`src/rtl/melody_pkg.sv`:
```
// Shared FSM encoding, beat code constants and ROM word layout for the melody sequencer.
package melody_pkg;

    typedef enum logic [2:0] {
        IDLE,
        FETCH,
        WAIT_ROM,
        LOAD,
        PLAY
    } seq_state_t;

    localparam logic [3:0] BEAT_END       = 4'd0;
    localparam logic [3:0] BEAT_WHOLE     = 4'd1;
    localparam logic [3:0] BEAT_HALF      = 4'd2;
    localparam logic [3:0] BEAT_QUARTER   = 4'd3;
    localparam logic [3:0] BEAT_EIGHTH    = 4'd4;
    localparam logic [3:0] BEAT_SIXTEENTH = 4'd5;

    localparam int REST_TONE = 0;

    // ROM word: tone in the upper field, 4-bit beat code in the low nibble.
    localparam int BEAT_LSB = 0;
    localparam int BEAT_W   = 4;
    localparam int TONE_LSB = 4;

endpackage

```
`src/rtl/melody_sequencer_note_timer.sv`:
```
// Loadable down-counter with freeze; zero flag marks the last cycle of a note.
module note_timer
    import melody_pkg::*;
#(
    parameter int CNT_W = 28
) (
    input  logic             clk,
    input  logic             rst_n,
    input  logic             load,
    input  logic [CNT_W-1:0] value,
    input  logic             hold,
    output logic             zero
);

    logic [CNT_W-1:0] count;

    always_ff @(posedge clk or negedge rst_n) begin
        if (!rst_n) begin
            count <= '0;
        end else if (load) begin
            count <= value;
        end else if (!hold && (count != '0)) begin
            count <= count - CNT_W'(1);
        end
    end

    assign zero = (count == '0);

endmodule

```
`src/rtl/melody_sequencer.sv`:
```
// Song ROM sequencer driving the buzzer; build with MELODY_SEQ_LOOP_EN to repeat the song until stop.
module melody_sequencer
    import melody_pkg::*;
#(
    parameter int ADDR_W = 8,
    parameter int TONE_W = 4,
    parameter int CNT_W  = 28
) (
    input  logic              clk,
    input  logic              rst_n,
    input  logic              start,
    input  logic              stop,
    input  logic              pause,
    output logic [ADDR_W-1:0] rom_addr,
    input  logic [TONE_W+3:0] rom_data,
    output logic [3:0]        beat_code,
    input  logic [CNT_W-1:0]  beat_len,
    output logic [TONE_W-1:0] tone_code,
    output logic              tone_en,
    output logic              note_strobe,
    output logic              busy,
    output logic              done
);

    seq_state_t        state;
    logic [TONE_W-1:0] tone_latch;
    logic              tone_on;
    logic              timer_zero;
    logic              timer_load;
    logic              timer_hold;
    logic [CNT_W-1:0]  timer_value;
    logic              last_addr;
    logic              abort;
    logic              load_note;
    logic              song_end;

    assign last_addr = &rom_addr;
    assign abort     = stop && (state != IDLE);
    assign load_note = (state == LOAD) && !stop && !pause && (beat_len != '0);

    // Stop outranks end-of-song, and a paused cycle never ends the song.
    assign song_end = !stop && !pause &&
                      (((state == LOAD) && (beat_len == '0)) ||
                       ((state == PLAY) && timer_zero && last_addr));

    // An abort clears the counter so a later song starts from a clean timer.
    assign timer_load  = load_note || abort;
    assign timer_value = abort ? '0 : (beat_len - CNT_W'(1));
    assign timer_hold  = pause || (state != PLAY);

    note_timer #(
        .CNT_W(CNT_W)
    ) u_note_timer (
        .clk  (clk),
        .rst_n(rst_n),
        .load (timer_load),
        .value(timer_value),
        .hold (timer_hold),
        .zero (timer_zero)
    );

    assign busy    = (state != IDLE);
    assign tone_en = tone_on && !pause;

    always_ff @(posedge clk or negedge rst_n) begin
        if (!rst_n) begin
            state       <= IDLE;
            rom_addr    <= '0;
            beat_code   <= '0;
            tone_latch  <= '0;
            tone_code   <= '0;
            tone_on     <= 1'b0;
            note_strobe <= 1'b0;
            done        <= 1'b0;
        end else begin
            note_strobe <= 1'b0;
            done        <= 1'b0;
            if (abort) begin
                state     <= IDLE;
                rom_addr  <= '0;
                tone_code <= '0;
                tone_on   <= 1'b0;
            end else begin
                case (state)
                    IDLE: begin
                        if (start && !stop) begin
                            state    <= FETCH;
                            rom_addr <= '0;
                        end
                    end
                    FETCH: begin
                        if (!pause) state <= WAIT_ROM;
                    end
                    WAIT_ROM: begin
                        if (!pause) begin
                            tone_latch <= rom_data[TONE_LSB +: TONE_W];
                            beat_code  <= rom_data[BEAT_LSB +: BEAT_W];
                            state      <= LOAD;
                        end
                    end
                    LOAD: begin
                        if (load_note) begin
                            tone_code   <= tone_latch;
                            tone_on     <= (tone_latch != TONE_W'(REST_TONE));
                            note_strobe <= 1'b1;
                            state       <= PLAY;
                        end
                    end
                    PLAY: begin
                        if (!pause && timer_zero && !last_addr) begin
                            rom_addr <= rom_addr + ADDR_W'(1);
                            state    <= FETCH;
                        end
                    end
                    default: state <= IDLE;
                endcase

                // The previous tone keeps sounding into the next fetch when looping.
                if (song_end) begin
                    done     <= 1'b1;
                    rom_addr <= '0;
`ifdef MELODY_SEQ_LOOP_EN
                    if ((state == LOAD) && (rom_addr == '0)) begin
                        state     <= IDLE;
                        tone_code <= '0;
                        tone_on   <= 1'b0;
                    end else begin
                        state <= FETCH;
                    end
`else
                    state     <= IDLE;
                    tone_code <= '0;
                    tone_on   <= 1'b0;
`endif
                end
            end
        end
    end

endmodule

```
`config.mk`:
```
export PLATFORM = asap7
export DESIGN_NAME = melody_sequencer
export DESIGN_NICKNAME = d
export VERILOG_FILES = /design/src/rtl/melody_pkg.sv /design/src/rtl/melody_sequencer_note_timer.sv /design/src/rtl/melody_sequencer.sv
export SDC_FILE = /design/constraint.sdc
export NUM_CORES = 1
export LEC_CHECK = 0
export BUFFER_PORTS_ARGS = -buffer_cell BUFx2_ASAP7_75t_R
export CAP_MARGIN = 40
export CORE_MARGIN = 1.2
export CORE_UTILIZATION = 45
export CORNER = WC
export DETAILED_ROUTE_END_ITERATION = 12
export PLACE_DENSITY = 0.67
export SLEW_MARGIN = 20
export SYNTH_ARGS = -nofsm -noshare
export SYNTH_HDL_FRONTEND = slang
export SYNTH_SLANG_ARGS = --single-unit
```
`constraint.sdc`:
```
# times in ps, capacitances in fF
create_clock -name clk -period 770 [get_ports clk]
set_input_delay 77 -clock clk [delete_from_list [all_inputs] [get_ports clk]]
set_output_delay 77 -clock clk [all_outputs]
set_load 10 [all_outputs]
```
Word level (Yosys, flattened, before mapping)
Cells that the tools add are included.
- flip-flop bits (word level): 54
- bits of input ports: 41
- $add $sub $neg: 3
- equality and inequality tests: 10
- mux-type cells: 29
- bitwise gates (word level): 2
- reductions and logical operators: 37
- operator list (cell ; count):
    $mux W28 ; 3
    $logic_not A28 Y1 ; 2
    $reduce_bool A28 Y1 ; 2
    $sub A28 B1 Y28 const B ; 2
    $mux W8 ; 4
    $mux W3 ; 7
    $mux W4 ; 4
    $ne A4 B4 Y1 const B ; 4
    $pmux W8 S2 ; 1
    $pmux W3 S5 ; 1
    $logic_and A1 B1 Y1 ; 14
    $mux W1 ; 9
    $reduce_bool A3 Y1 ; 3
    $add A8 B1 Y8 const B ; 1
    $reduce_and A8 Y1 ; 1
    $reduce_bool A4 Y1 ; 2
    $eq A3 B2 Y1 const B ; 2
    $reduce_and A3 Y1 ; 2
    $reduce_and A5 Y1 ; 1
    $logic_not A1 Y1 ; 4
    $ne A4 B3 Y1 const B ; 1
    $eq A3 B1 Y1 const B ; 1
    $eq A3 B3 Y1 const B ; 1
    $logic_not A3 Y1 ; 1
    other kinds (5) ; 8

Longest topological paths before layout
Gate-level depths: netlist of the first run.
- word-level depth: 8
- mapped depth: 11

Cells and area by module
Synthesis of the first run repeated with hierarchy kept, for this count alone.
- cells, all modules: 482
- area, all modules: 64.006 um^2
- modules (own cells, without submodules) (module ; times used ; cells each ; area each (um^2) ; sequential area each (um^2)):
    note_timer ; 1 ; 240 ; 33.024 ; 10.614
    melody_sequencer ; 1 ; 242 ; 30.982 ; 9.856

Least setup slack after synthesis of the first run
No wires, ideal clock.
- path kind: flip-flop to flip-flop
- start point: register u_note_timer.count[0]
- end point: register u_note_timer.count[11]
- data arrival time: 552.0 ps
- slack: 207.1 ps
- cell stages (with the launch flop): 9
- clock period less this slack: 562.9 ps
- cell sequence: DFFASRHQNx1 > AND5x1 > AND4x1 > BUFx2 > AOI211x1 > BUFx2 > OR3x2 > AO32x1 > BUFx3
- word-level cells in the longest chain between the ends: 3
- elaborated cells between the ends (all ways): 6
- those cells by class: add/sub: 1; mux: 2; reduce/logical: 3
- ends and longest elaborated chain (what ; RTL line ; source):
    start, declared ; melody_sequencer_note_timer.sv:15 ; logic [CNT_W-1:0] count;
    start signal, assigned ; melody_sequencer_note_timer.sv:21 ; count <= value;
    start signal, assigned ; melody_sequencer_note_timer.sv:23 ; count <= count - CNT_W'(1);
    $sub A28 B1 Y28 or $reduce_bool A28 Y1 (tied branches) ; melody_sequencer_note_timer.sv:23, melody_sequencer_note_timer.sv:22 ;
    $mux W28 or $logic_and A1 B1 Y1 (tied branches) ; melody_sequencer_note_timer.sv:22 ; end else if (!hold && (count != '0)) begin
    $mux W28 or $reduce_bool A2 Y1 (tied branches) ; - ;
Parallel ways exist; a longest one is shown, timed or not. The select of a mux whose other input is x is not followed.
A chain may end at the register's enable or synchronous reset.

Final worst setup path of the first run
- start point: register state[0]
- end point: register u_note_timer.count[22]
- word-level cells in the longest chain between the ends: 6
- elaborated cells between the ends (all ways): 14
- those cells by class: eq/ne: 2; mux: 2; reduce/logical: 10
- ends and longest elaborated chain (what ; RTL line ; source):
    start, declared ; melody_sequencer.sv:25 ; seq_state_t state;
    start signal, assigned ; melody_sequencer.sv:67 ; state <= IDLE;
    start signal, assigned ; melody_sequencer.sv:79 ; state <= IDLE;
    start signal, assigned ; melody_sequencer.sv:87 ; state <= FETCH;
    $eq A3 B2 Y1 ; melody_sequencer.sv:39 ; assign load_note = (state == LOAD) && !stop && !pause && (beat_len != '0);
    $logic_and A1 B1 Y1 (3 in series) ; melody_sequencer.sv:39 ;
    $logic_or A1 B1 Y1 ; melody_sequencer.sv:47 ; assign timer_load = load_note || abort;
    $mux W28 or $reduce_bool A2 Y1 (tied branches) ; - ;
Parallel ways exist; a longest one is shown, timed or not.

==> results of run 1 <==
[registers in the layout (all words and copies together) (netlist names)]
| register | count |
|---|---|
| state | 3 |
| tone_latch | 4 |
| done | 1 |
| rom_addr | 8 |
| note_strobe | 1 |
| beat_code | 4 |
| tone_code | 4 |
| u_note_timer.count | 28 |
| tone_on | 1 |
[area by class of cell]
| cell class | instances | area [sq um] |
|---|---|---|
| Fill cell | 663 | 55.1 |
| Multi-Input combinational cell | 280 | 31.4 |
| Sequential cell | 54 | 20.5 |
| Timing Repair Buffer | 64 | 4.67 |
| Tie cell | 54 | 2.36 |
| Tap cell | 80 | 2.33 |
| Inverter | 32 | 1.41 |
| Clock inverter | 3 | 0.744 |
| Clock buffer | 5 | 0.510 |
[routing by layer]
layer / track usage [%] / up-vias / share of wire, %
M3: 15.2 / 272 / 48
M5: 2.00 / 0 / 2.9
M6: 0 / 0 / 0
M2: 18.4 / 2298 / 38
M7: 0 / - / 0
M1: - / 1565 / -
M4: 2.30 / 41 / 11
[power groups by stage]
stage / clock network (mW) / registers (mW) / logic [mW]
after floorplan: 0 / 0.0904 / 0.145
after global placement: 0 / 0.0941 / 0.159
after detailed placement: 0 / 0.0944 / 0.160
after CTS: 0.0364 / 0.0929 / 0.160
after global routing: 0.0384 / 0.0945 / 0.167
final: 0.0361 / 0.0929 / 0.161
[cell families after synthesis]
group	share of synthesized area (%)
AOI/OAI and AO/OA	23.2
buffers and inverters	6.61
other	0.0787
and+or+nand+nor	24.9
xor gates and xnor gates	8.37
DFF	36.9
[critical path, delay by kind of cell, from the launching register on]
kind                   cells  cell delay [ps]
AO/OA/AOI/OAI              2              129
AND/OR/NAND/NOR            3              252
buffers and inverters      2              111
flip-flops                 1              136
[how the worst max path moves through the flow]
stage / start / depth (start not counted) / end
final: state[0] / 7 / u_note_timer.count[22]
after global routing: state[1] / 7 / u_note_timer.count[22]
after CTS: state[0] / 7 / u_note_timer.count[22]
after detailed placement: beat_len[18] / 9 / u_note_timer.count[22]
after global placement: beat_len[18] / 9 / u_note_timer.count[22]
after floorplan: u_note_timer.count[0] / 8 / u_note_timer.count[11]
[metrics by stage]
step,worst slack (ps),total power [mW],util (%)
2_1_floorplan,207,0.236,-
3_3_place_gp,114,0.253,52.6
3_5_place_dp,106,0.254,52.6
4_1_cts,134,0.290,53.7
5_1_grt,107,0.300,53.7
6_report,130,0.290,53.7
[cells in the final DEF, fill, tap and decap left out, drive strengths merged, types with 15 or more instances in the layout]
cell type  count
AO32          15
AND4          16
INV           33
OR2           15
XNOR2         22
AND3          20
TIEHI         54
BUF           69
OR3           26
OA21          17
NOR2          15
AO21          26
DFFASRHQN     54
==> reports/qor.csv, run 1 <==
metric,value,unit
outcome,completed,
Yosys reg bits,54,
placed cell count,564,
startpoint types,flip-flop,
M3 WL,554,um
Fmax,1560,MHz
Final Hold Viols,0,
clock sinks,54,
count of cell types in the netlist,36,
Routed WL,1160,um
area post-placement,62.6,sq um
hold path depth,2,
Worst R2R Start,state[0],
Final Slew Violations,0,
largest net degree at the start of global routing,31,
top-area cell type share of the netlist area,36.9,%
Max VDD drop,2.31,mV
CTS tree,built,
most instantiated cells after synthesis,"DFFASRHQNx1, INVx1, AO21x1",
Sw Pwr,0.134,mW
RSZ-0062 raised after global routing,false,
synthesized instance count,396,
DP Wirelength,860,um
Nets,532,
drt via density,7.30,
slowest cell on the critical path,DFFASRHQNx1,
Comb pwr share,55.5,%
HP Class,in2reg,
r2r setup slk,130,ps
htree depth,2,
synthesis-to-layout area growth,15.0,%
Switching Fraction,46.2,%
Pleak,627,nW
"Reg clk slew, reported paths",53,ps
HP Start,rom_data[2],
fin cells,572,
clock latency on the worst-skew pair,91,ps
critical path class,reg2reg,
router iterations before antenna repair,2,
crit path capture type,flip-flop,
Reg power frac,32.1,%
max_cap viols,0,
Yosys top cell by area,DFFASRHQNx1,
vias in the first global route,3806,
CTS Hold Bufs,0,
Crit path largest cell delay,136,ps
Total Die Area,183,sq um
"Data arrival, critical path",726,ps
Slew @ Worst Pin,220,ps
WL M2,447,um
number of buffers created by CTS,5,
Synth area leaders,"DFFASRHQNx1, XNOR2x2, AO21x1",
normalized max-slew margin,31.3,%
Max clock buf depth,2,
I/O Buffers,60,
DRC,0,
Reg2Reg Depth,7,
DRT iter0 DRCs,108,
Core Area,119,sq um
Hold EP,beat_code[2],
Fin Hold WS,7.44,ps
I/O pin cnt,61,
M4 WL,126,um
Crit Reg-Reg Endpoint,u_note_timer.count[22],
routability cong.,0.560,
Die H,13.5,um
first-pass GRT wire length,1850,um
Avg Inst Size Synth,0.140,sq um
"Setup Fix Bufs, Post-CTS",0,
Internal Power,0.155,mW
routed via count,4176,
worst clock skew,8.38,ps
CP cell instances,INVx1 -> AND4x1 -> NAND2x2 -> INVx2 -> NOR2x1 -> OA211x2 -> AO21x1,
cell with the most instances after synthesis,DFFASRHQNx1,
WL per Instance,2.03,um
"Non-Filler Cell Area, Final",63.9,sq um
crit path max fanout,21,
overall die width,13.5,um
ys flop type,DFFASRHQNx1,
pwr/cell area,4540,nW/um^2
"Cell Area, Synth",55.6,sq um
cts repair resizes,0,
crit share post-route,83.1,%
Async SR Flop Fraction,100,%
FP Rows,40,
setup tns final,0,ps
Root Buffer,BUFx4,
post-route ant nets,0,
final setup violation count,0,
Tot GR Track Use,7.74,%
Clk pwr share,12.5,%
register area share after synthesis,36.9,%
share of layout cells above drive strength 1,31.9,%
n_diodes,0,
Yosys Warn Count,1,
CP required,856,ps
Final min period,640,ps
initial core utilization,46.7,%
gr ovfl total,0,
Power figures use the tool's default switching activity.
==> inputs of run 2 (changes only) <==
- ABC_AREA: default -> 1
- PLACE_DENSITY: 0.67 -> 0.68
- clock period: 770 -> 550 ps (I/O delays scaled with it)
==> reports/qor.csv, run 2 <==
metric,value,unit,change
Clk pwr share,9.5,%,was 12.5%
initial core utilization,45.9,%,was 46.7%
routability cong.,0.557,,was 0.560
r2r setup slk,16,ps,was 130 ps
most instantiated cells after synthesis,"NOR2x1, NAND2x1, INVx1",,"was DFFASRHQNx1, INVx1, AO21x1"
Reg power frac,27.1,%,was 32.1%
ys flop type,DFFASRHQNx1,,unchanged
placed cell count,731,,was 564
WL M2,530,um,was 447 um
Reg2Reg Depth,12,,was 7
Pleak,813,nW,was 627 nW
gr ovfl total,0,,unchanged
cell with the most instances after synthesis,NOR2x1,,was DFFASRHQNx1
final setup violation count,0,,unchanged
Synth area leaders,"DFFASRHQNx1, NOR2x1, NAND2x1",,"was DFFASRHQNx1, XNOR2x2, AO21x1"
overall die width,14.5,um,was 13.5 um
share of layout cells above drive strength 1,30.0,%,was 31.9%
Comb pwr share,63.4,%,was 55.5%
most frequent cells in the layout,"BUFx2, NOR2x1, NAND2x1",,"was BUFx2, DFFASRHQNx1, TIEHIx1"
WL per Instance,1.76,um,was 2.03 um
Yosys reg bits,54,,unchanged
HP Class,in2async,,was in2reg
slowest cell on the critical path,DFFASRHQNx1,,unchanged
Nets,717,,was 532
Tot Pwr,0.538,mW,was 0.290 mW
Core Area,143,sq um,was 119 sq um
Final Slew Violations,0,,unchanged
DRT iter0 DRCs,110,,was 108
DP Wirelength,1050,um,was 860 um
crit share post-route,97.1,%,was 83.1%
post-route ant nets,0,,unchanged
max_cap viols,0,,unchanged
routed via count,4838,,was 4176
n_diodes,0,,unchanged
first-pass GRT wire length,2190,um,was 1850 um
vias in the first global route,4687,,was 3806
Switching Fraction,49.7,%,was 46.2%
clock latency on the worst-skew pair,92,ps,was 91 ps
Max clock buf depth,2,,unchanged
startpoint types,flip-flop,,unchanged
fill count,782,,was 663
crit path capture type,flip-flop,,unchanged
synthesis-to-layout area growth,19.1,%,was 15.0%
CTS tree,built,,unchanged
synthesized instance count,521,,was 396
Slew @ Worst Pin,183,ps,was 220 ps
"Reg clk slew, reported paths",50,ps,was 53 ps
Final min period,534,ps,was 640 ps
Sw Pwr,0.267,mW,was 0.134 mW
router iterations before antenna repair,3,,was 2
Fin Hold WS,6.49,ps,was 7.44 ps
Die H,14.5,um,was 13.5 um
"Cell Area, Synth",65.7,sq um,was 55.6 sq um
I/O pin cnt,61,,unchanged
M3 WL,684,um,was 554 um
worst clock skew,6.81,ps,was 8.38 ps
count of cell types in the netlist,34,,was 36
Max VDD drop,2.07,mV,was 2.31 mV
pre-CTS setup slack,3.02,ps,was 106 ps
DRC,0,,unchanged
CP cell instances,NAND2x2 -> NOR2x1 -> NAND2x1 -> NOR2x1 -> INVx1 -> OAI21x1 -> NOR2x2 -> INVx4 -> AND2x6 -> INVx11 -> OAI21x1 -> NAND2x2,,was INVx1 -> AND4x1 -> NAND2x2 -> INVx2 -> NOR2x1 -> OA211x2 -> AO21x1
FP Rows,44,,was 40
CP required,617,ps,was 856 ps
Internal Power,0.270,mW,was 0.155 mW
crit path max fanout,18,,was 21
I/O Buffers,60,,unchanged
Critical path origin,u_note_timer.count[21],,was state[0]
fin cells,765,,was 572
biggest regs,"u_note_timer.count (28), rom_addr (8)",,unchanged
Tot GR Track Use,8.00,%,was 7.74%
outcome,completed,,unchanged
number of buffers created by CTS,5,,unchanged
normalized max-slew margin,42.9,%,was 31.3%
Routed WL,1350,um,was 1160 um
M4 WL,79,um,was 126 um
pwr/cell area,6870,nW/um^2,was 4540 nW/um^2
top-area cell type share of the netlist area,31.1,%,was 36.9%
Worst R2R Start,u_note_timer.count[21],,was state[0]
Yosys Warn Count,1,,unchanged
Crit Reg-Reg Endpoint,u_note_timer.count[16],,was u_note_timer.count[22]
setup slack after layout,15.7,ps,was 130 ps
critical path class,reg2reg,,unchanged
Crit path largest cell delay,121,ps,was 136 ps
CP endpoint,u_note_timer.count[16],,was u_note_timer.count[22]
register area share after synthesis,31.1,%,was 36.9%
max reg flops,28,,unchanged
clock sinks,54,,unchanged
largest net degree at the start of global routing,30,,was 31
"Data arrival, critical path",601,ps,was 726 ps
Top reg by flops,u_note_timer.count,,unchanged
Avg Inst Size Synth,0.126,sq um,was 0.140 sq um
Root Buffer,BUFx4,,unchanged
"most common cell after layout, fill and taps aside",BUFx2,,unchanged
Yosys top cell by area,DFFASRHQNx1,,unchanged
drt via density,6.32,,was 7.30
Total Die Area,210,sq um,was 183 sq um
Async SR Flop Fraction,100,%,unchanged
Fmax,1870,MHz,was 1560 MHz
Final Hold Viols,0,,unchanged
htree depth,2,,unchanged
-- run 2: cell count changes after synthesis, sizes merged, moves of 14 or more --
cell | previous run | this run
BUF | 29 | 14
NOR2 | 15 | 78
INV | 32 | 66
AND2 | 11 | 30
OR2 | 15 | 0
XNOR2 | 22 | 8
OR3 | 26 | 9
AO32 | 15 | 0
NAND2 | 14 | 74
OAI21 | 11 | 43
-- run 2: layout make-up --
class	instances	area (sq um)	area share, %
well taps	88	2.57	3.28
flip-flops and latches	54	20.5	26.2
multi-input cells	386	40.4	51.7
clock inverters	3	0.569	0.727
clock buffers	5	0.510	0.652
tie cells	54	2.36	3.02
repair buffers	109	8.09	10.3
inverters	66	3.27	4.17
-- run 2: what timing repair did --
item | 4_1_cts | 5_1_grt
hold buffers | 9 | 0
endpoints found under the hold margin | 33 | 0
setup buffers | 2 | 15
pin swaps | 0 | 2
endpoints found under the setup margin | 2 | 28
gates resized for setup | 1 | 6
gates cloned | 0 | 0
-- run 2: routing by layer --
| layer | share of wire (%) | vias to the layer above | track usage, % |
|---|---|---|---|
| M4 | 5.9 | 45 | 2.03 |
| M5 | 3.9 | 0 | 2.47 |
| M6 | 0 | 0 | 0 |
| M2 | 39 | 2661 | 18.2 |
| M1 | - | 1945 | - |
| M3 | 51 | 187 | 16.2 |
| M7 | 0 | - | 0 |
-- run 2: worst min path at each step --
stage / end / cells past startpoint / from
after CTS: u_note_timer.count[0] / 3 / beat_len[0]
final: rom_addr[1] / 2 / rst_n
after detailed placement: tone_code[1] / 1 / tone_code[1]
after global placement: tone_code[2] / 1 / tone_code[2]
after floorplan: beat_code[0] / 0 / rst_n
after global routing: tone_latch[2] / 3 / rom_data[6]
-- run 2: logic make-up (layout without fill, tap and decap cells) --
group	count (synthesis)	after routing	share of synthesized area, %
simple gates	238	238	34.7
compound gates	128	128	21.7
buf+inv	80	183	7.45
flops	54	54	31.1
xor+xnor	20	20	4.88
other cells	1	54	0.0665
-- run 2: power groups by stage --
stage / clock network (mW) / registers, mW / logic, mW
6_report: 0.0511 / 0.146 / 0.341
5_1_grt: 0.0555 / 0.148 / 0.357
4_1_cts: 0.0526 / 0.146 / 0.331
3_5_place_dp: 0 / 0.149 / 0.326
3_3_place_gp: 0 / 0.148 / 0.322
2_1_floorplan: 0 / 0.150 / 0.282
-- run 2: through the flow --
stage | util, % | cell area [sq um] | setup TNS [ps]
2_1_floorplan | - | 68.0 | 0
3_3_place_gp | 52.5 | 75.1 | 0
3_5_place_dp | 52.5 | 75.1 | 0
4_1_cts | 53.8 | 77.0 | 0
5_1_grt | 54.7 | 78.3 | -1.96
6_report | 54.7 | 78.3 | 0
-- run 2: worst max-delay path, delay by kind of cell, from the launching register on --
kind                   cells  cell delay (ps)
AOI/OAI and AO/OA          2               60
and+or+nand+nor            7              235
DFF                        1              121
buffers and inverters      3               86
==> inputs of run 3 (changes only) <==
- CORE_UTILIZATION: 45 -> 40
- PLACE_DENSITY: 0.68 -> 0.62
- SETUP_SLACK_MARGIN: default -> 50.0
==> reports/qor.csv, run 3 (same netlist as run 2, synthesis figures left out) <==
metric,value,unit,change
setup tns final,0,ps,unchanged
WL per Instance,1.75,um,was 1.76 um
DRT iter0 DRCs,134,,was 110
Die H,15.2,um,was 14.5 um
clock latency on the worst-skew pair,91,ps,was 92 ps
clock sinks,54,,unchanged
fin cells,793,,was 765
Top reg by flops,u_note_timer.count,,unchanged
CP cell instances,NAND2x1 -> NOR2x1 -> NAND2x1 -> NOR2x1 -> NAND2x1 -> NOR2x1 -> NAND2x1 -> XNOR2x2 -> OAI21x1 -> AO21x2,,was NAND2x2 -> NOR2x1 -> NAND2x1 -> NOR2x1 -> INVx1 -> OAI21x1 -> NOR2x2 -> INVx4 -> AND2x6 -> INVx11 -> OAI21x1 -> NAND2x2
Root Buffer,BUFx4,,unchanged
CP most frequent cell,NAND2x1,,
Pleak,867,nW,was 813 nW
I/O Buffers,60,,unchanged
worst clock skew,6.76,ps,was 6.81 ps
"Reg clk slew, reported paths",51,ps,was 50 ps
router iterations before antenna repair,4,,was 3
Nets,741,,was 717
crit path capture type,flip-flop,,unchanged
routed via count,4984,,was 4838
Max VDD drop,1.86,mV,was 2.07 mV
htree depth,2,,unchanged
drt via density,6.28,,was 6.32
outcome,completed,,unchanged
Routed WL,1390,um,was 1350 um
"Data arrival, critical path",556,ps,was 601 ps
pwr/cell area,7020,nW/um^2,was 6870 nW/um^2
biggest regs,"u_note_timer.count (28), rom_addr (8)",,unchanged
crit share post-route,89.1,%,was 97.1%
pre-CTS setup slack,12.2,ps,was 3.02 ps
slowest cell on the critical path,DFFASRHQNx1,,unchanged
Tot Pwr,0.567,mW,was 0.538 mW
Slew @ Worst Pin,186,ps,was 183 ps
Crit path largest cell delay,119,ps,was 121 ps
area post-placement,75.5,sq um,was 75.1 sq um
DP Wirelength,1080,um,was 1050 um
CP Buf/Inv Count,0,,was 3
max reg flops,28,,unchanged
share of layout cells above drive strength 1,34.0,%,was 30.0%
Fin Hold WS,5.21,ps,was 6.49 ps
CTS tree,built,,unchanged
FP Rows,46,,was 44
CP required,616,ps,was 617 ps
Final Slew Violations,0,,unchanged
I/O pin cnt,61,,unchanged
Total Die Area,232,sq um,was 210 sq um
placed cell count,735,,was 731
Layout Utilization,51.1,%,was 54.7%
setup slack after layout,60.1,ps,was 15.7 ps
Tot GR Track Use,7.53,%,was 8.00%
most frequent cells in the layout,"BUFx2, NOR2x1, NAND2x1",,unchanged
routability cong.,0.552,,was 0.557
DRC,0,,unchanged
vias in the first global route,4701,,was 4687
Fmax,2040,MHz,was 1870 MHz
overall die width,15.2,um,was 14.5 um
gr ovfl total,0,,unchanged
initial core utilization,41.5,%,was 45.9%
post-route ant nets,0,,unchanged
critical path class,reg2reg,,unchanged
normalized max-slew margin,42.0,%,was 42.9%
max_cap viols,0,,unchanged
largest net degree at the start of global routing,31,,was 30
crit path max fanout,3,,was 18
startpoint types,flip-flop,,unchanged
first-pass GRT wire length,2250,um,was 2190 um
"most common cell after layout, fill and taps aside",BUFx2,,unchanged
Max clock buf depth,2,,unchanged
Final min period,490,ps,was 534 ps
HP Class,in2reg,,was in2async
Final Hold Viols,0,,unchanged
final setup violation count,0,,unchanged
synthesis-to-layout area growth,23.0,%,was 19.1%
n_diodes,0,,unchanged
"Non-Filler Cell Area, Final",80.8,sq um,was 78.3 sq um
Top delay family on crit path,simple AND/OR/NAND/NOR gates,,unchanged
Core Area,158,sq um,was 143 sq um
RSZ-0062 raised after global routing,false,,
number of buffers created by CTS,5,,unchanged
==> run 3: cell types whose count changed in the layout (fill, tap and decap cells not counted), sizes merged <==
cell,change
BUF,+24
CKINVDC,-1
INV,+1
==> run 3: cell type report <==
type | instances | area [sq um]
fill | 854 | 77.5
multi-input combinational | 386 | 40.9
clock inverter | 3 | 0.350
inverter | 66 | 3.34
tie | 54 | 2.36
timing repair buffer | 133 | 10.2
sequential | 54 | 20.5
clock buffer | 5 | 0.510
tap | 92 | 2.68
==> run 3: worst paths after layout <==
kind | startpoint | endpoint | slack, ps | cells after the start
max | u_note_timer.count[10] | u_note_timer.count[19] | 60 | 10
min | beat_len[0] | u_note_timer.count[0] | 5 | 3
max reg2reg | u_note_timer.count[10] | u_note_timer.count[19] | 60 | 10
min reg2reg | tone_code[3] | tone_code[3] | 84 | 1
max in group asynchronous | rst_n | u_note_timer.count[1] | 387 | 3
min in group asynchronous | rst_n | rom_addr[1] | 7 | 2
==> run 3: metal layers <==
layer	wire length (um)	up-vias	GRT usage [%]	part of all wire, %
M1	-	1993	-	-
M3	686	221	15.2	49
M4	91	46	1.54	6.6
M6	0	0	0	0
M5	57	0	2.51	4.1
M2	550	2724	17.4	40
M7	0	-	0	0
==> run 3: worst reg2reg max path, stage by stage (launching register included) <==
cell	delay, ps
DFFASRHQNx1	119
NAND2x1	41
NOR2x1	33
NAND2x1	38
NOR2x1	32
NAND2x1	37
NOR2x1	26
NAND2x1	28
XNOR2x2	61
OAI21x1	18
AO21x2	33
==> run 3: where the power goes <==
part	internal [mW]	switching, mW	total [mW]
Clock	0.0165	0.0344	0.0509
Combinational	0.156	0.218	0.375
Sequential	0.116	0.0251	0.141
Total	0.288	0.278	0.567
==> run 3: timing repair <==
| item | CTS | global route |
|---|---|---|
| pin swaps | 4 | 5 |
| setup endpoints to repair | 42 | 36 |
| gates resized for setup | 13 | 8 |
| setup buffers | 20 | 21 |
| endpoints found under the hold margin | 32 | 0 |
| hold buffers | 9 | 0 |
